[config.mk]
export PLATFORM = asap7
export DESIGN_NAME = n2_com_dp_32x84_fifo_ctl
export DESIGN_NICKNAME = d
export VERILOG_FILES = /design/src/rtl/n2_com_dp_fifo_ctl_pkg.sv /design/src/rtl/n2_com_dp_fifo_obuf.sv /design/src/rtl/n2_com_dp_32x84_fifo_ctl.sv
export SDC_FILE = /design/constraint.sdc
export NUM_CORES = 1
export LEC_CHECK = 0
export ABC_AREA = 1
export BUFFER_PORTS_ARGS = -buffer_cell BUFx4_ASAP7_75t_R
export CAP_MARGIN = 25
export CORE_UTILIZATION = 55
export CORNER = TC
export DETAILED_ROUTE_END_ITERATION = 10
export PLACE_DENSITY = 0.89
export SETUP_SLACK_MARGIN = 2.0
export SLEW_MARGIN = 5
export SYNTH_ARGS = -nofsm -noshare
export SYNTH_HDL_FRONTEND = slang
export SYNTH_SLANG_ARGS = --single-unit
[constraint.sdc]
# times in ps, capacitances in fF
create_clock -name l2clk -period 832 [get_ports l2clk]
set_input_delay 249.6 -clock l2clk [delete_from_list [all_inputs] [get_ports l2clk]]
set_output_delay 249.6 -clock l2clk [all_outputs]
set_load 1 [all_outputs]
[src/rtl/n2_com_dp_fifo_ctl_pkg.sv]
// Shared sizes and types for the 32x84 register-file FIFO sequencer.
package n2_com_dp_fifo_ctl_pkg;

  localparam int DEPTH    = 32;
  localparam int AW       = 5;
  localparam int DW       = 84;
  localparam int OB_DEPTH = 2;

  typedef logic [AW:0]   ptr_t;
  typedef logic [DW-1:0] data_t;

endpackage

[src/rtl/n2_com_dp_fifo_obuf.sv]
// Two-entry in-order output buffer; ob0 is the head. A pop is applied before
// the incoming entry is placed, so push lands in the first slot free after the pop.
module n2_com_dp_fifo_obuf
  import n2_com_dp_fifo_ctl_pkg::*;
(
  input  logic          clk,
  input  logic          rst,
  input  logic          clr,
  input  logic          push,
  input  logic [DW-1:0] push_data,
  input  logic          pop,
  output logic [1:0]    cnt,
  output logic [DW-1:0] head
);

  logic [DW-1:0] ob0, ob1;
  logic [DW-1:0] ob0_nxt, ob1_nxt;
  logic [1:0]    cnt_ap, cnt_nxt;

  always_comb begin
    cnt_ap  = cnt - {1'b0, pop};
    ob0_nxt = pop ? ob1 : ob0;
    ob1_nxt = ob1;
    if (push) begin
      if (cnt_ap == 2'd0) ob0_nxt = push_data;
      else                ob1_nxt = push_data;
    end
    cnt_nxt = cnt_ap + {1'b0, push};
  end

  always_ff @(posedge clk or posedge rst) begin
    if (rst) begin
      cnt <= 2'd0;
      ob0 <= '0;
      ob1 <= '0;
    end else if (clr) begin
      cnt <= 2'd0;
    end else begin
      cnt <= cnt_nxt;
      ob0 <= ob0_nxt;
      ob1 <= ob1_nxt;
    end
  end

  assign head = ob0;

endmodule

[src/rtl/n2_com_dp_32x84_fifo_ctl.sv]
// FIFO sequencer for a 32x84 two-port register file with 1-cycle read latency.
// Optional empty-path bypass (push straight into the output buffer): FIFO_CTL_BYPASS_EN.
module n2_com_dp_32x84_fifo_ctl
  import n2_com_dp_fifo_ctl_pkg::*;
(
  input  logic          l2clk,
  input  logic          rst,
  input  logic          flush,
  input  logic          tcu_array_wr_inhibit,
  input  logic          push_vld,
  input  logic [DW-1:0] push_data,
  output logic          push_rdy,
  output logic          pop_vld,
  output logic [DW-1:0] pop_data,
  input  logic          pop_rdy,
  output logic [AW-1:0] wr_adr,
  output logic          wr_en,
  output logic          wr_pce,
  output logic [DW-1:0] din,
  output logic [AW-1:0] rd_adr,
  output logic          rd_en,
  output logic          rd_pce,
  input  logic [DW-1:0] dout,
  output logic [AW+1:0] level
);

  localparam logic [2:0] OB_LIM = 3'(OB_DEPTH);

  ptr_t          wptr, rptr, arr_cnt;
  logic          rd_inflight;
  logic [1:0]    ob_cnt;
  logic          arr_full, arr_empty;
  logic          push_fire, pop_fire, byp, ob_push;
  logic [2:0]    ob_pend;
  logic [DW-1:0] ob_din;
  logic [AW+1:0] lvl_sum;

  // arr_cnt covers only entries already written; issued reads leave it at once.
  assign arr_cnt   = wptr - rptr;
  assign arr_full  = (wptr[AW-1:0] == rptr[AW-1:0]) && (wptr[AW] != rptr[AW]);
  assign arr_empty = (wptr == rptr);

  assign push_rdy  = !flush && !tcu_array_wr_inhibit && !arr_full;
  assign push_fire = push_vld && push_rdy;
  assign pop_vld   = !flush && (ob_cnt != 2'd0);
  assign pop_fire  = pop_vld && pop_rdy;

  // Slots the buffer will owe after this cycle's pop; a read may issue only if one stays free.
  assign ob_pend = {1'b0, ob_cnt} + {2'b0, rd_inflight} - {2'b0, pop_fire};
  assign rd_en   = !flush && !arr_empty && (ob_pend < OB_LIM);

`ifdef FIFO_CTL_BYPASS_EN
  assign byp = push_fire && arr_empty && !rd_inflight
               && (({1'b0, ob_cnt} - {2'b0, pop_fire}) < OB_LIM);
`else
  assign byp = 1'b0;
`endif

  assign wr_en  = push_fire && !byp;
  assign wr_pce = wr_en;
  assign wr_adr = wptr[AW-1:0];
  assign din    = push_data;
  assign rd_adr = rptr[AW-1:0];
  assign rd_pce = rd_en;

  assign ob_push = (rd_inflight && !flush) || byp;
  assign ob_din  = rd_inflight ? dout : push_data;

  assign lvl_sum = (AW+2)'(arr_cnt) + (AW+2)'(rd_inflight) + (AW+2)'(ob_cnt);
  assign level   = flush ? '0 : lvl_sum;

  always_ff @(posedge l2clk or posedge rst) begin
    if (rst) begin
      wptr        <= '0;
      rptr        <= '0;
      rd_inflight <= 1'b0;
    end else if (flush) begin
      wptr        <= '0;
      rptr        <= '0;
      rd_inflight <= 1'b0;
    end else begin
      if (wr_en) wptr <= wptr + 1'b1;
      if (rd_en) rptr <= rptr + 1'b1;
      rd_inflight <= rd_en;
    end
  end

  n2_com_dp_fifo_obuf u_obuf (
    .clk       (l2clk),
    .rst       (rst),
    .clr       (flush),
    .push      (ob_push),
    .push_data (ob_din),
    .pop       (pop_fire),
    .cnt       (ob_cnt),
    .head      (pop_data)
  );

endmodule
Yosys cells after proc, flatten, opt, wreduce, memory -nomap -nowiden
Cells that the tools add are included.
Storage, ports and cells
  latch bits: 0
  bits in writable memories: 0
  output and inout bits: 191
  register bits after elaboration: 183
  input port bits: 174
  memories: 0
  word-level logic and storage cells: 50
  ROM bits: 0
Cells by class
  $mul: 0
  equality and inequality tests: 3
  bitwise logic cells: 2
  reductions and logical operators: 18
  add/sub/neg operators: 9
  shift operators: 0
  magnitude comparators: 1
  div/mod/pow operators: 0
  muxes and demuxes: 11
Operators by type and width (count)
  84-bit 2-to-1 mux: 4
  6-bit 2-to-1 mux: 4
  6-bit by 1-bit adder with 6-bit output (second input constant): 2
  1-bit logical AND: 9
  6-bit by 1-bit adder with 7-bit output: 1
  7-bit by 2-bit adder with 7-bit output: 1
  7-bit 2-to-1 mux: 1
  6-bit == test: 1
  2-bit nonzero test: 3
  6-bit subtractor: 1
  5-bit == test: 1
  1-bit zero test: 4
  2-bit by 1-bit adder with 3-bit output: 1
  3-bit by 2-bit < comparator with 1-bit output (second input constant): 1
  3-bit AND reduction: 1
  3-bit by 1-bit subtractor with 3-bit output: 1
  2-bit by 1-bit adder with 2-bit output: 1
  2-bit zero test: 1
  2-bit 2-to-1 mux: 1
  1-bit inverter: 2
  2-bit by 1-bit subtractor with 2-bit output: 1
  1-bit 2-to-1 mux: 1
  1-bit != test: 1

Logic depth before layout (Yosys ltp)
Gate-level depths: netlist of the first run.
  depth in word-level cells: 8
  depth in mapped cells: 11
  depth with buffers taken out: 11

Hierarchy
Synthesis of the first run repeated with hierarchy kept, for this count alone.
Unflattened totals
  cells, all modules: 1655
  area total of the unflattened synthesis: 199.790 µm²
Modules (own cells, without submodules)
  n2_com_dp_fifo_obuf: cells each 1202, area each 155.642 µm², times used 1, sequential area each 64.444 µm²
  n2_com_dp_32x84_fifo_ctl: cells each 453, area each 44.148 µm², times used 1, sequential area each 4.928 µm²

Worst setup path after synthesis of the first run
Ideal clock, no wire load.
  path type: input-to-output
  start point: input port flush
  end point: output port rd_pce
  data arrival time: 456.1 ps
  path buffers: 2
  cell stages on the path: 8
  required time: 582.4 ps
  setup slack: 126.3 ps
  cells stage by stage: BUFx3 > AOI21x1 > NAND2x2 > XOR2x2 > NOR2x1 > NOR2x1 > AND3x1 > BUFx2
On the way
  cells in the longest elaborated chain, start to end: 6
  elaborated cells on any way between the ends: 7
  those cells by class: 1 x add/sub; 1 x order compare; 5 x reduce/logical
Ends and longest elaborated chain
  start: declaration: line n2_com_dp_32x84_fifo_ctl.sv:8  | input logic flush,
  1-bit zero test: line n2_com_dp_32x84_fifo_ctl.sv:45  | assign pop_vld = !flush && (ob_cnt != 2'd0);
  1-bit logical AND: line n2_com_dp_32x84_fifo_ctl.sv:45
  via pop_vld: line n2_com_dp_32x84_fifo_ctl.sv:13  | output logic pop_vld,
  1-bit logical AND: line n2_com_dp_32x84_fifo_ctl.sv:46  | assign pop_fire = pop_vld && pop_rdy;
  3-bit by 1-bit subtractor with 3-bit output: line n2_com_dp_32x84_fifo_ctl.sv:49  | assign ob_pend = {1'b0, ob_cnt} + {2'b0, rd_inflight} - {2'b0, pop_fire};
  3-bit by 2-bit < comparator with 1-bit output: line n2_com_dp_32x84_fifo_ctl.sv:50  | assign rd_en = !flush && !arr_empty && (ob_pend < OB_LIM);
  1-bit logical AND: line n2_com_dp_32x84_fifo_ctl.sv:50
  end: declaration: line n2_com_dp_32x84_fifo_ctl.sv:22  | output logic rd_pce,
The timed path passes the listed nets, and every way through them passes these cells.

Final worst setup path of the first run
  start point: register wptr[0]
  end point: output port level[5]
On the way
  cells in the longest elaborated chain, start to end: 4
Ends and longest elaborated chain
  start: declaration: line n2_com_dp_32x84_fifo_ctl.sv:29  | ptr_t wptr, rptr, arr_cnt;
  start signal: assignment: line n2_com_dp_32x84_fifo_ctl.sv:82  | if (wr_en) wptr <= wptr + 1'b1;
  6-bit subtractor: line n2_com_dp_32x84_fifo_ctl.sv:39  | assign arr_cnt = wptr - rptr;
  6-bit by 1-bit adder with 7-bit output: line n2_com_dp_32x84_fifo_ctl.sv:69  | assign lvl_sum = (AW+2)'(arr_cnt) + (AW+2)'(rd_inflight) + (AW+2)'(ob_cnt);
  7-bit by 2-bit adder with 7-bit output: line n2_com_dp_32x84_fifo_ctl.sv:69
  7-bit 2-to-1 mux: line n2_com_dp_32x84_fifo_ctl.sv:70  | assign level = flush ? '0 : lvl_sum;
  end: declaration: line n2_com_dp_32x84_fifo_ctl.sv:24  | output logic [AW+1:0] level
No other way between the ends.

==> run_results.csv, run 1 <==
group,metric,value,unit
cts,cts-resized-gates,0,
layout,layout_commonest_cell,"BUFx4_ASAP7_75t_R",
run_status,outcome,"finished, final reports clean",
logic_synthesis,share_of_synthesized_area_occupied_by_flip_flops_and_latches,0.368,
power,p_per_area,7500,nW/µm²
min_path,timing.hold.worst_endpoint,"u_obuf.head[29]",
cts,cts_setup_buffers,0,
sta,final-hold-violation-count,0,
logic_synthesis,post_synth_xor_area_fraction,0.0162,
cts,ctsHtreeMaxLevel,4,
logic_synthesis,synthesis.area_per_instance,0.127,µm²
sta,worst-slew-pin-transition,288,ps
global_route,grt_usage,0.114,
detailed_routing,num_vias,13700,
power,netSwitchingPower,0.000752,W
layout,fillCellCount,1683,
sta,rsz0062_at_grt,"no",
cts,cts_root_buf,"BUFx4_ASAP7_75t_R",
floorplan,row_count,68,
logic_synthesis,synth.largest_area_cell,"DFFASRHQNx1_ASAP7_75t_R",
power,p_leak,171,nW
detailed_routing,firstDrtPassIters,3,
setup_path,timing.rr.start,"rd_inflight",
sta,finalClockSkew,6.47,ps
detailed_routing,count_of_antenna_violating_nets_left_after_detailed_routing,0,
logic_synthesis,synthesis.instances,1482,
power,vdd.ir_drop.worst,4.28,mV
floorplan,fp.dieArea,421,µm²
place,port_buffers,364,
detailed_routing,drt_iter0_markers,432,
setup_path,cp-end-kind,"output pin",
detailed_routing,detail_route.drc_violations,0,
sta,setup_total_negative_slack,0,ps
cts,clock_sink_count,183,
layout,antenna-diode-count,0,
logic_synthesis,synth-adder-area-share,0.00503,
setup_path,cp_data_required_time,582,ps
logic_synthesis,ys_seq_elements,183,
setup_path,timing.reg2reg.worst_path_depth,6,
cts,clock_path_buffers,2,
power,cell_internal_pwr,0.000978,W
setup_path,worst-endpoint-arrival,511,ps
sta,pins_over_their_slew_limit,0,
setup_path,crit-reg2reg-capture,"u_obuf.head[35]",
logic_synthesis,simple_gate_share_of_the_synthesized_area,0.272,
sta,min_period,760,ps
cts,numCtsBuffers,17,
cts,worstSkewPairLatency,87,ps
detailed_routing,post_drt_via_cell_ratio,6.80,
global_route,grt_first_pass_wirelength,6310,µm
sta,min_period_over_period,0.914,
layout,fin_cells,2010,
setup_path,crit_path_start_kind,"flop",
detailed_routing,wl,3940,µm
layout,design.final.nets,2039,
cts,cts.hold.buffers_added,0,
layout,flow.area_growth_from_synthesis,22.5,%
logic_synthesis,ys_warn_count,1,
cts,clkSlewWorstSetupHoldPaths,18,ps
global_route,grt_pass1_vias,13200,
sta,max_slew_margin,0.101,
min_path,worst_hold_path.num_cells,3,
power,p_seq_frac,0.282,
layout,final_util,0.681,
detailed_routing,route.detailed.wl_per_inst,1.96,µm
floorplan,io-pin-count,365,
cts,tritoncts_clock_tree,"done",
min_path,hold_start,"u_obuf.head[29]",
logic_synthesis,synth_largest_type_area_fraction,0.368,
place,placed_cells,1974,
global_route,gr-total-overflow,0,
layout,post_route_cells_drive_above_1_share,0.327,
logic_synthesis,synth_compound_gate_area_share,0.211,
min_path,hold_class,"flop to flop",
layout,final_cell_area,231,µm²
global_route,grt_max_degree,184,
place,gpl.final_weighted_congestion,0.555,
power,power.switching_fraction,0.434,
power,clkPwrFrac,0.118,
sta,max_clock_freq,1320,MHz
flow_run,maxCapViolations,0,
setup_path,crit_fanout,7,
setup_path,timing.setup.critical_path_class,"flop to output pin",
logic_synthesis,netlist_area,188,µm²
logic_synthesis,combinational_family_with_the_most_area_after_synthesis,"simple AND/OR/NAND/NOR gates",
place,total_placed_instance_area,224,µm²
setup_path,reg2reg_slack,353,ps
floorplan,die_h,20.5,µm
logic_synthesis,synthTopCellsByArea,"DFFASRHQNx1_ASAP7_75t_R, NAND2x1_ASAP7_75t_R, OA21x2_ASAP7_75t_R",
place,dp_hpwl,2820,µm
floorplan,floorplan.core_area,339,µm²
power,share_comb_of_total_power,0.600,
logic_synthesis,yosys.cell_types.count,23,
floorplan,start_util,0.556,
sta,setup_viol_count_final,0,
floorplan,dieWidth,20.5,µm
layout,layout_common_cells,"BUFx4_ASAP7_75t_R, NAND2x1_ASAP7_75t_R, INVx1_ASAP7_75t_R",
==> synthesized netlist by cell type (all sizes together) <==
| cell type | number |
|---|---|
| FA | 4 |
| NAND2 | 215 |
| OR3 | 86 |
| OA21 | 171 |
| BUF | 203 |
| NOR2 | 113 |
| AND2 | 4 |
| AO21 | 5 |
| XNOR2 | 6 |
| XOR2 | 13 |
| DFFASRHQN | 183 |
| OAI21 | 94 |
| NOR3 | 1 |
| AOI21 | 93 |
| INV | 196 |
| MAJ | 1 |
| AND3 | 8 |
| TIEHI | 1 |
| NAND3 | 85 |
==> per-layer routing <==
metal,wire length (µm),global-route usage
M7,2,0
M6,0,0
M5,218,0.0373
M4,452,0.0403
M3,1960,0.231
M2,1310,0.250
==> how the worst max path moves through the flow <==
stage               slack (ps)  depth (start not counted)     endpoint    start
floorplan                   82                          1  rd_inflight      rst
global placement            87                          8       rd_pce    flush
detailed placement          84                          8        rd_en    flush
CTS                         70                         10     level[5]  wptr[0]
global route                46                         10     level[5]  wptr[0]
finish                      72                         10     level[5]  wptr[0]
==> area by class of cell <==
| class | count | area, µm² | area share |
|---|---|---|---|
| clock buffer | 21 | 3.79 | 0.0164 |
| clock inverter | 11 | 1.33 | 0.00575 |
| inverter | 196 | 8.69 | 0.0377 |
| multi-input combinational | 899 | 94.9 | 0.411 |
| sequential | 183 | 69.4 | 0.301 |
| tap | 136 | 3.97 | 0.0172 |
| tie | 183 | 8.00 | 0.0347 |
| timing repair buffer | 381 | 40.7 | 0.177 |
==> metrics by stage <==
stage	setup slack, ps	hold WS [ps]	total power, W
floorplan	82.4	71.4	0.00131
global placement	87.2	71.7	0.00148
detailed placement	84.1	71.7	0.00150
CTS	69.9	71.6	0.00170
global route	45.8	73.1	0.00180
finish	71.6	71.0	0.00173
==> sequential cells by signal, summed over array words and instances (netlist names) <==
register     cells
rd_inflight      1
rptr             6
u_obuf.cnt       2
u_obuf.head     84
u_obuf.ob1      84
wptr             6
==> worst max-delay path, stage by stage (launching register included) <==
cell and delay (ps):
DFFASRHQNx1_ASAP7_75t_R 74, INVx1_ASAP7_75t_R 43, NOR2x1_ASAP7_75t_R 26, INVx1_ASAP7_75t_R 24, FAx1_ASAP7_75t_R 75, FAx1_ASAP7_75t_R 69, NAND3x1_ASAP7_75t_R 28, INVx1_ASAP7_75t_R 25
OAI21x1_ASAP7_75t_R 16, AOI21x1_ASAP7_75t_R 12, BUFx4_ASAP7_75t_R 28
==> power by group through the flow <==
stage               combinational, W  sequential, W  clock, W
floorplan                   0.000822       0.000490         0
global route                 0.00109       0.000494  0.000214
global placement            0.000993       0.000492         0
detailed placement           0.00101       0.000496         0
CTS                          0.00101       0.000488  0.000206
finish                       0.00104       0.000488  0.000205
==> cells by family (layout without fill, tap and decap cells) <==
family | after synthesis | in the layout
compound gates | 363 | 363
xor+xnor | 19 | 19
fa+ha+maj | 5 | 5
buf+inv | 399 | 609
flops | 183 | 183
other cells | 1 | 183
simple gates | 512 | 512
Note: power is estimated with default switching activity, not from simulation.
==> run 2: changes to the inputs <==
--- a/config.mk
+++ b/config.mk
@@ -8,10 +8,11 @@
 export ABC_AREA = 1
 export BUFFER_PORTS_ARGS = -buffer_cell BUFx4_ASAP7_75t_R
 export CAP_MARGIN = 25
+export CORE_MARGIN = 1
 export CORE_UTILIZATION = 55
 export CORNER = TC
 export DETAILED_ROUTE_END_ITERATION = 10
-export PLACE_DENSITY = 0.89
+export PLACE_DENSITY_LB_ADDON = 0.05
 export SETUP_SLACK_MARGIN = 2.0
 export SLEW_MARGIN = 5
 export SYNTH_ARGS = -nofsm -noshare
==> run_results.csv, run 2 (synthesis gave the netlist of run 1 again) <==
group,metric,value,unit
run_status,outcome,"finished, final reports clean",
cts,clock_sink_count,183,
floorplan,fp.dieArea,421,µm²
layout,layout_common_cells,"BUFx4_ASAP7_75t_R, NAND2x1_ASAP7_75t_R, INVx1_ASAP7_75t_R",
setup_path,timing.critical_path.max_delay_family,"adder cells",
sta,hold-worst-slack,71.3,ps
detailed_routing,total_routed_wire_length_on_the_m2_layer,1390,µm
cts,cts-resized-gates,0,
detailed_routing,route.detailed.wl_per_inst,1.92,µm
floorplan,die_h,20.5,µm
power,vdd.ir_drop.worst,5.10,mV
sta,min_period,753,ps
floorplan,row_count,68,
global_route,grt_pass1_vias,12800,
layout,flow.area_growth_from_synthesis,21.9,%
sta,pins_over_their_slew_limit,0,
detailed_routing,post_drt_via_cell_ratio,6.74,
place,dp_hpwl,2740,µm
place,gpl.final_weighted_congestion,0.559,
setup_path,cp_data_required_time,582,ps
detailed_routing,m3_wirelength,1810,µm
setup_path,worst-endpoint-arrival,504,ps
cts,numCtsBuffers,17,
power,p_leak,169,nW
setup_path,crit_fanout,7,
detailed_routing,count_of_antenna_violating_nets_left_after_detailed_routing,0,
sta,setup_viol_count_final,0,
global_route,grt_first_pass_wirelength,6160,µm
setup_path,cp.buffers_inverters,4,
detailed_routing,wl,3850,µm
layout,fin_cells,2011,
sta,rsz0062_at_grt,"no",
layout,fillCellCount,1938,
setup_path,cp_peak_stage_delay,75,ps
floorplan,floorplan.core_area,339,µm²
floorplan,dieWidth,20.5,µm
sta,finalClockSkew,5.60,ps
power,p_per_area,7450,nW/µm²
sta,setup_ws,78.5,ps
detailed_routing,detail_route.drc_violations,0,
setup_path,crit_path_start_kind,"flop",
floorplan,io-pin-count,365,
sta,setup_total_negative_slack,0,ps
cts,cts_root_buf,"BUFx4_ASAP7_75t_R",
place,port_buffers,364,
cts,cts.hold.buffers_added,0,
sta,worst-slew-pin-transition,305,ps
setup_path,cells_along_the_critical_path,"INVx1 -> NOR2x1 -> INVx1 -> FAx1 -> FAx1 -> NAND3x1 -> INVx1 -> OAI21x1 -> AOI21x1 -> BUFx4",
layout,antenna-diode-count,0,
min_path,hold_class,"flop to flop",
setup_path,critical-path-top-cell-by-count,"INVx1_ASAP7_75t_R",
setup_path,cp-end-kind,"output pin",
cts,cts_setup_buffers,0,
layout,post_route_cells_drive_above_1_share,0.327,
sta,max_slew_margin,0.0455,
global_route,grt_max_degree,113,
flow_run,maxCapViolations,0,
cts,clock_path_buffers,2,
sta,max_clock_freq,1330,MHz
sta,min_period_over_period,0.906,
cts,worstSkewPairLatency,87,ps
detailed_routing,num_vias,13600,
global_route,gr-total-overflow,0,
place,pre_cts_ws,85.9,ps
detailed_routing,top_layer_in_use,"M5",
layout,layout_commonest_cell,"BUFx4_ASAP7_75t_R",
sta,final-hold-violation-count,0,
cts,tritoncts_clock_tree,"done",
cts,ctsHtreeMaxLevel,4,
setup_path,worst_path_max_delay_cell,"DFFASRHQNx1_ASAP7_75t_R",
floorplan,start_util,0.556,
detailed_routing,m4_length,454,µm
global_route,grt_usage,0.112,
place,placed_cells,1977,
detailed_routing,firstDrtPassIters,4,
setup_path,timing.setup.critical_path_class,"flop to output pin",
cts,clkSlewWorstSetupHoldPaths,17,ps
layout,design.final.nets,2040,
detailed_routing,drt_iter0_markers,243,
==> run 2: cell count changes in the layout (fill, tap and decap cells not counted), sizes merged <==
cell  previous run  this run
INV            206       207
==> run 2: power breakdown <==
group	switching, W	internal (W)	leakage, nW
clock	0.000104	0.000102	7.01
sequential	0.0000593	0.000428	32.7
combinational	0.000583	0.000434	129
==> run 2: layout make-up <==
type	count	area (µm²)	share of cell area
timing repair buffer	382	39.6	0.172
inverter	196	8.69	0.0378
clock buffer	20	3.82	0.0166
multi-input combinational	899	94.9	0.413
clock inverter	12	1.34	0.00584
sequential	183	69.4	0.302
tap	136	3.97	0.0173
tie	183	8.00	0.0349
==> run 2: worst register-to-register path, stage by stage (launching register included) <==
cell and delay (ps):
DFFASRHQNx1_ASAP7_75t_R 62, BUFx3_ASAP7_75t_R 80, NOR2x1_ASAP7_75t_R 68, INVx4_ASAP7_75t_R 81
BUFx10_ASAP7_75t_R 79, OAI21x1_ASAP7_75t_R 43, NAND3x1_ASAP7_75t_R 28
==> run 2: layer usage <==
layer,global-route usage,up-vias
M4,0.0459,225
M1,-,5170
M7,0,-
M2,0.256,7340
M3,0.215,827
M5,0.0361,0
M6,0,0
==> run 2: per-stage QoR <==
stage | cell area [µm²] | power [W] | util
final | 230 | 0.00171 | 0.677
after global routing | 230 | 0.00178 | 0.677
after CTS | 229 | 0.00170 | 0.675
after detailed placement | 224 | 0.00150 | 0.660
after global placement | 224 | 0.00149 | 0.660
after floorplan | 196 | 0.00131 | -
==> run 2: worst paths after layout <==
path,slack (ps),cells past startpoint,endpoint,startpoint
min reg2reg,71,3,u_obuf.head[65],u_obuf.head[65]
max in group asynchronous,440,3,u_obuf.head[49],rst
max,79,10,level[5],wptr[0]
max reg2reg,368,6,u_obuf.head[45],rd_inflight
min,71,3,u_obuf.head[65],u_obuf.head[65]
min in group asynchronous,220,2,u_obuf.ob1[46],rst
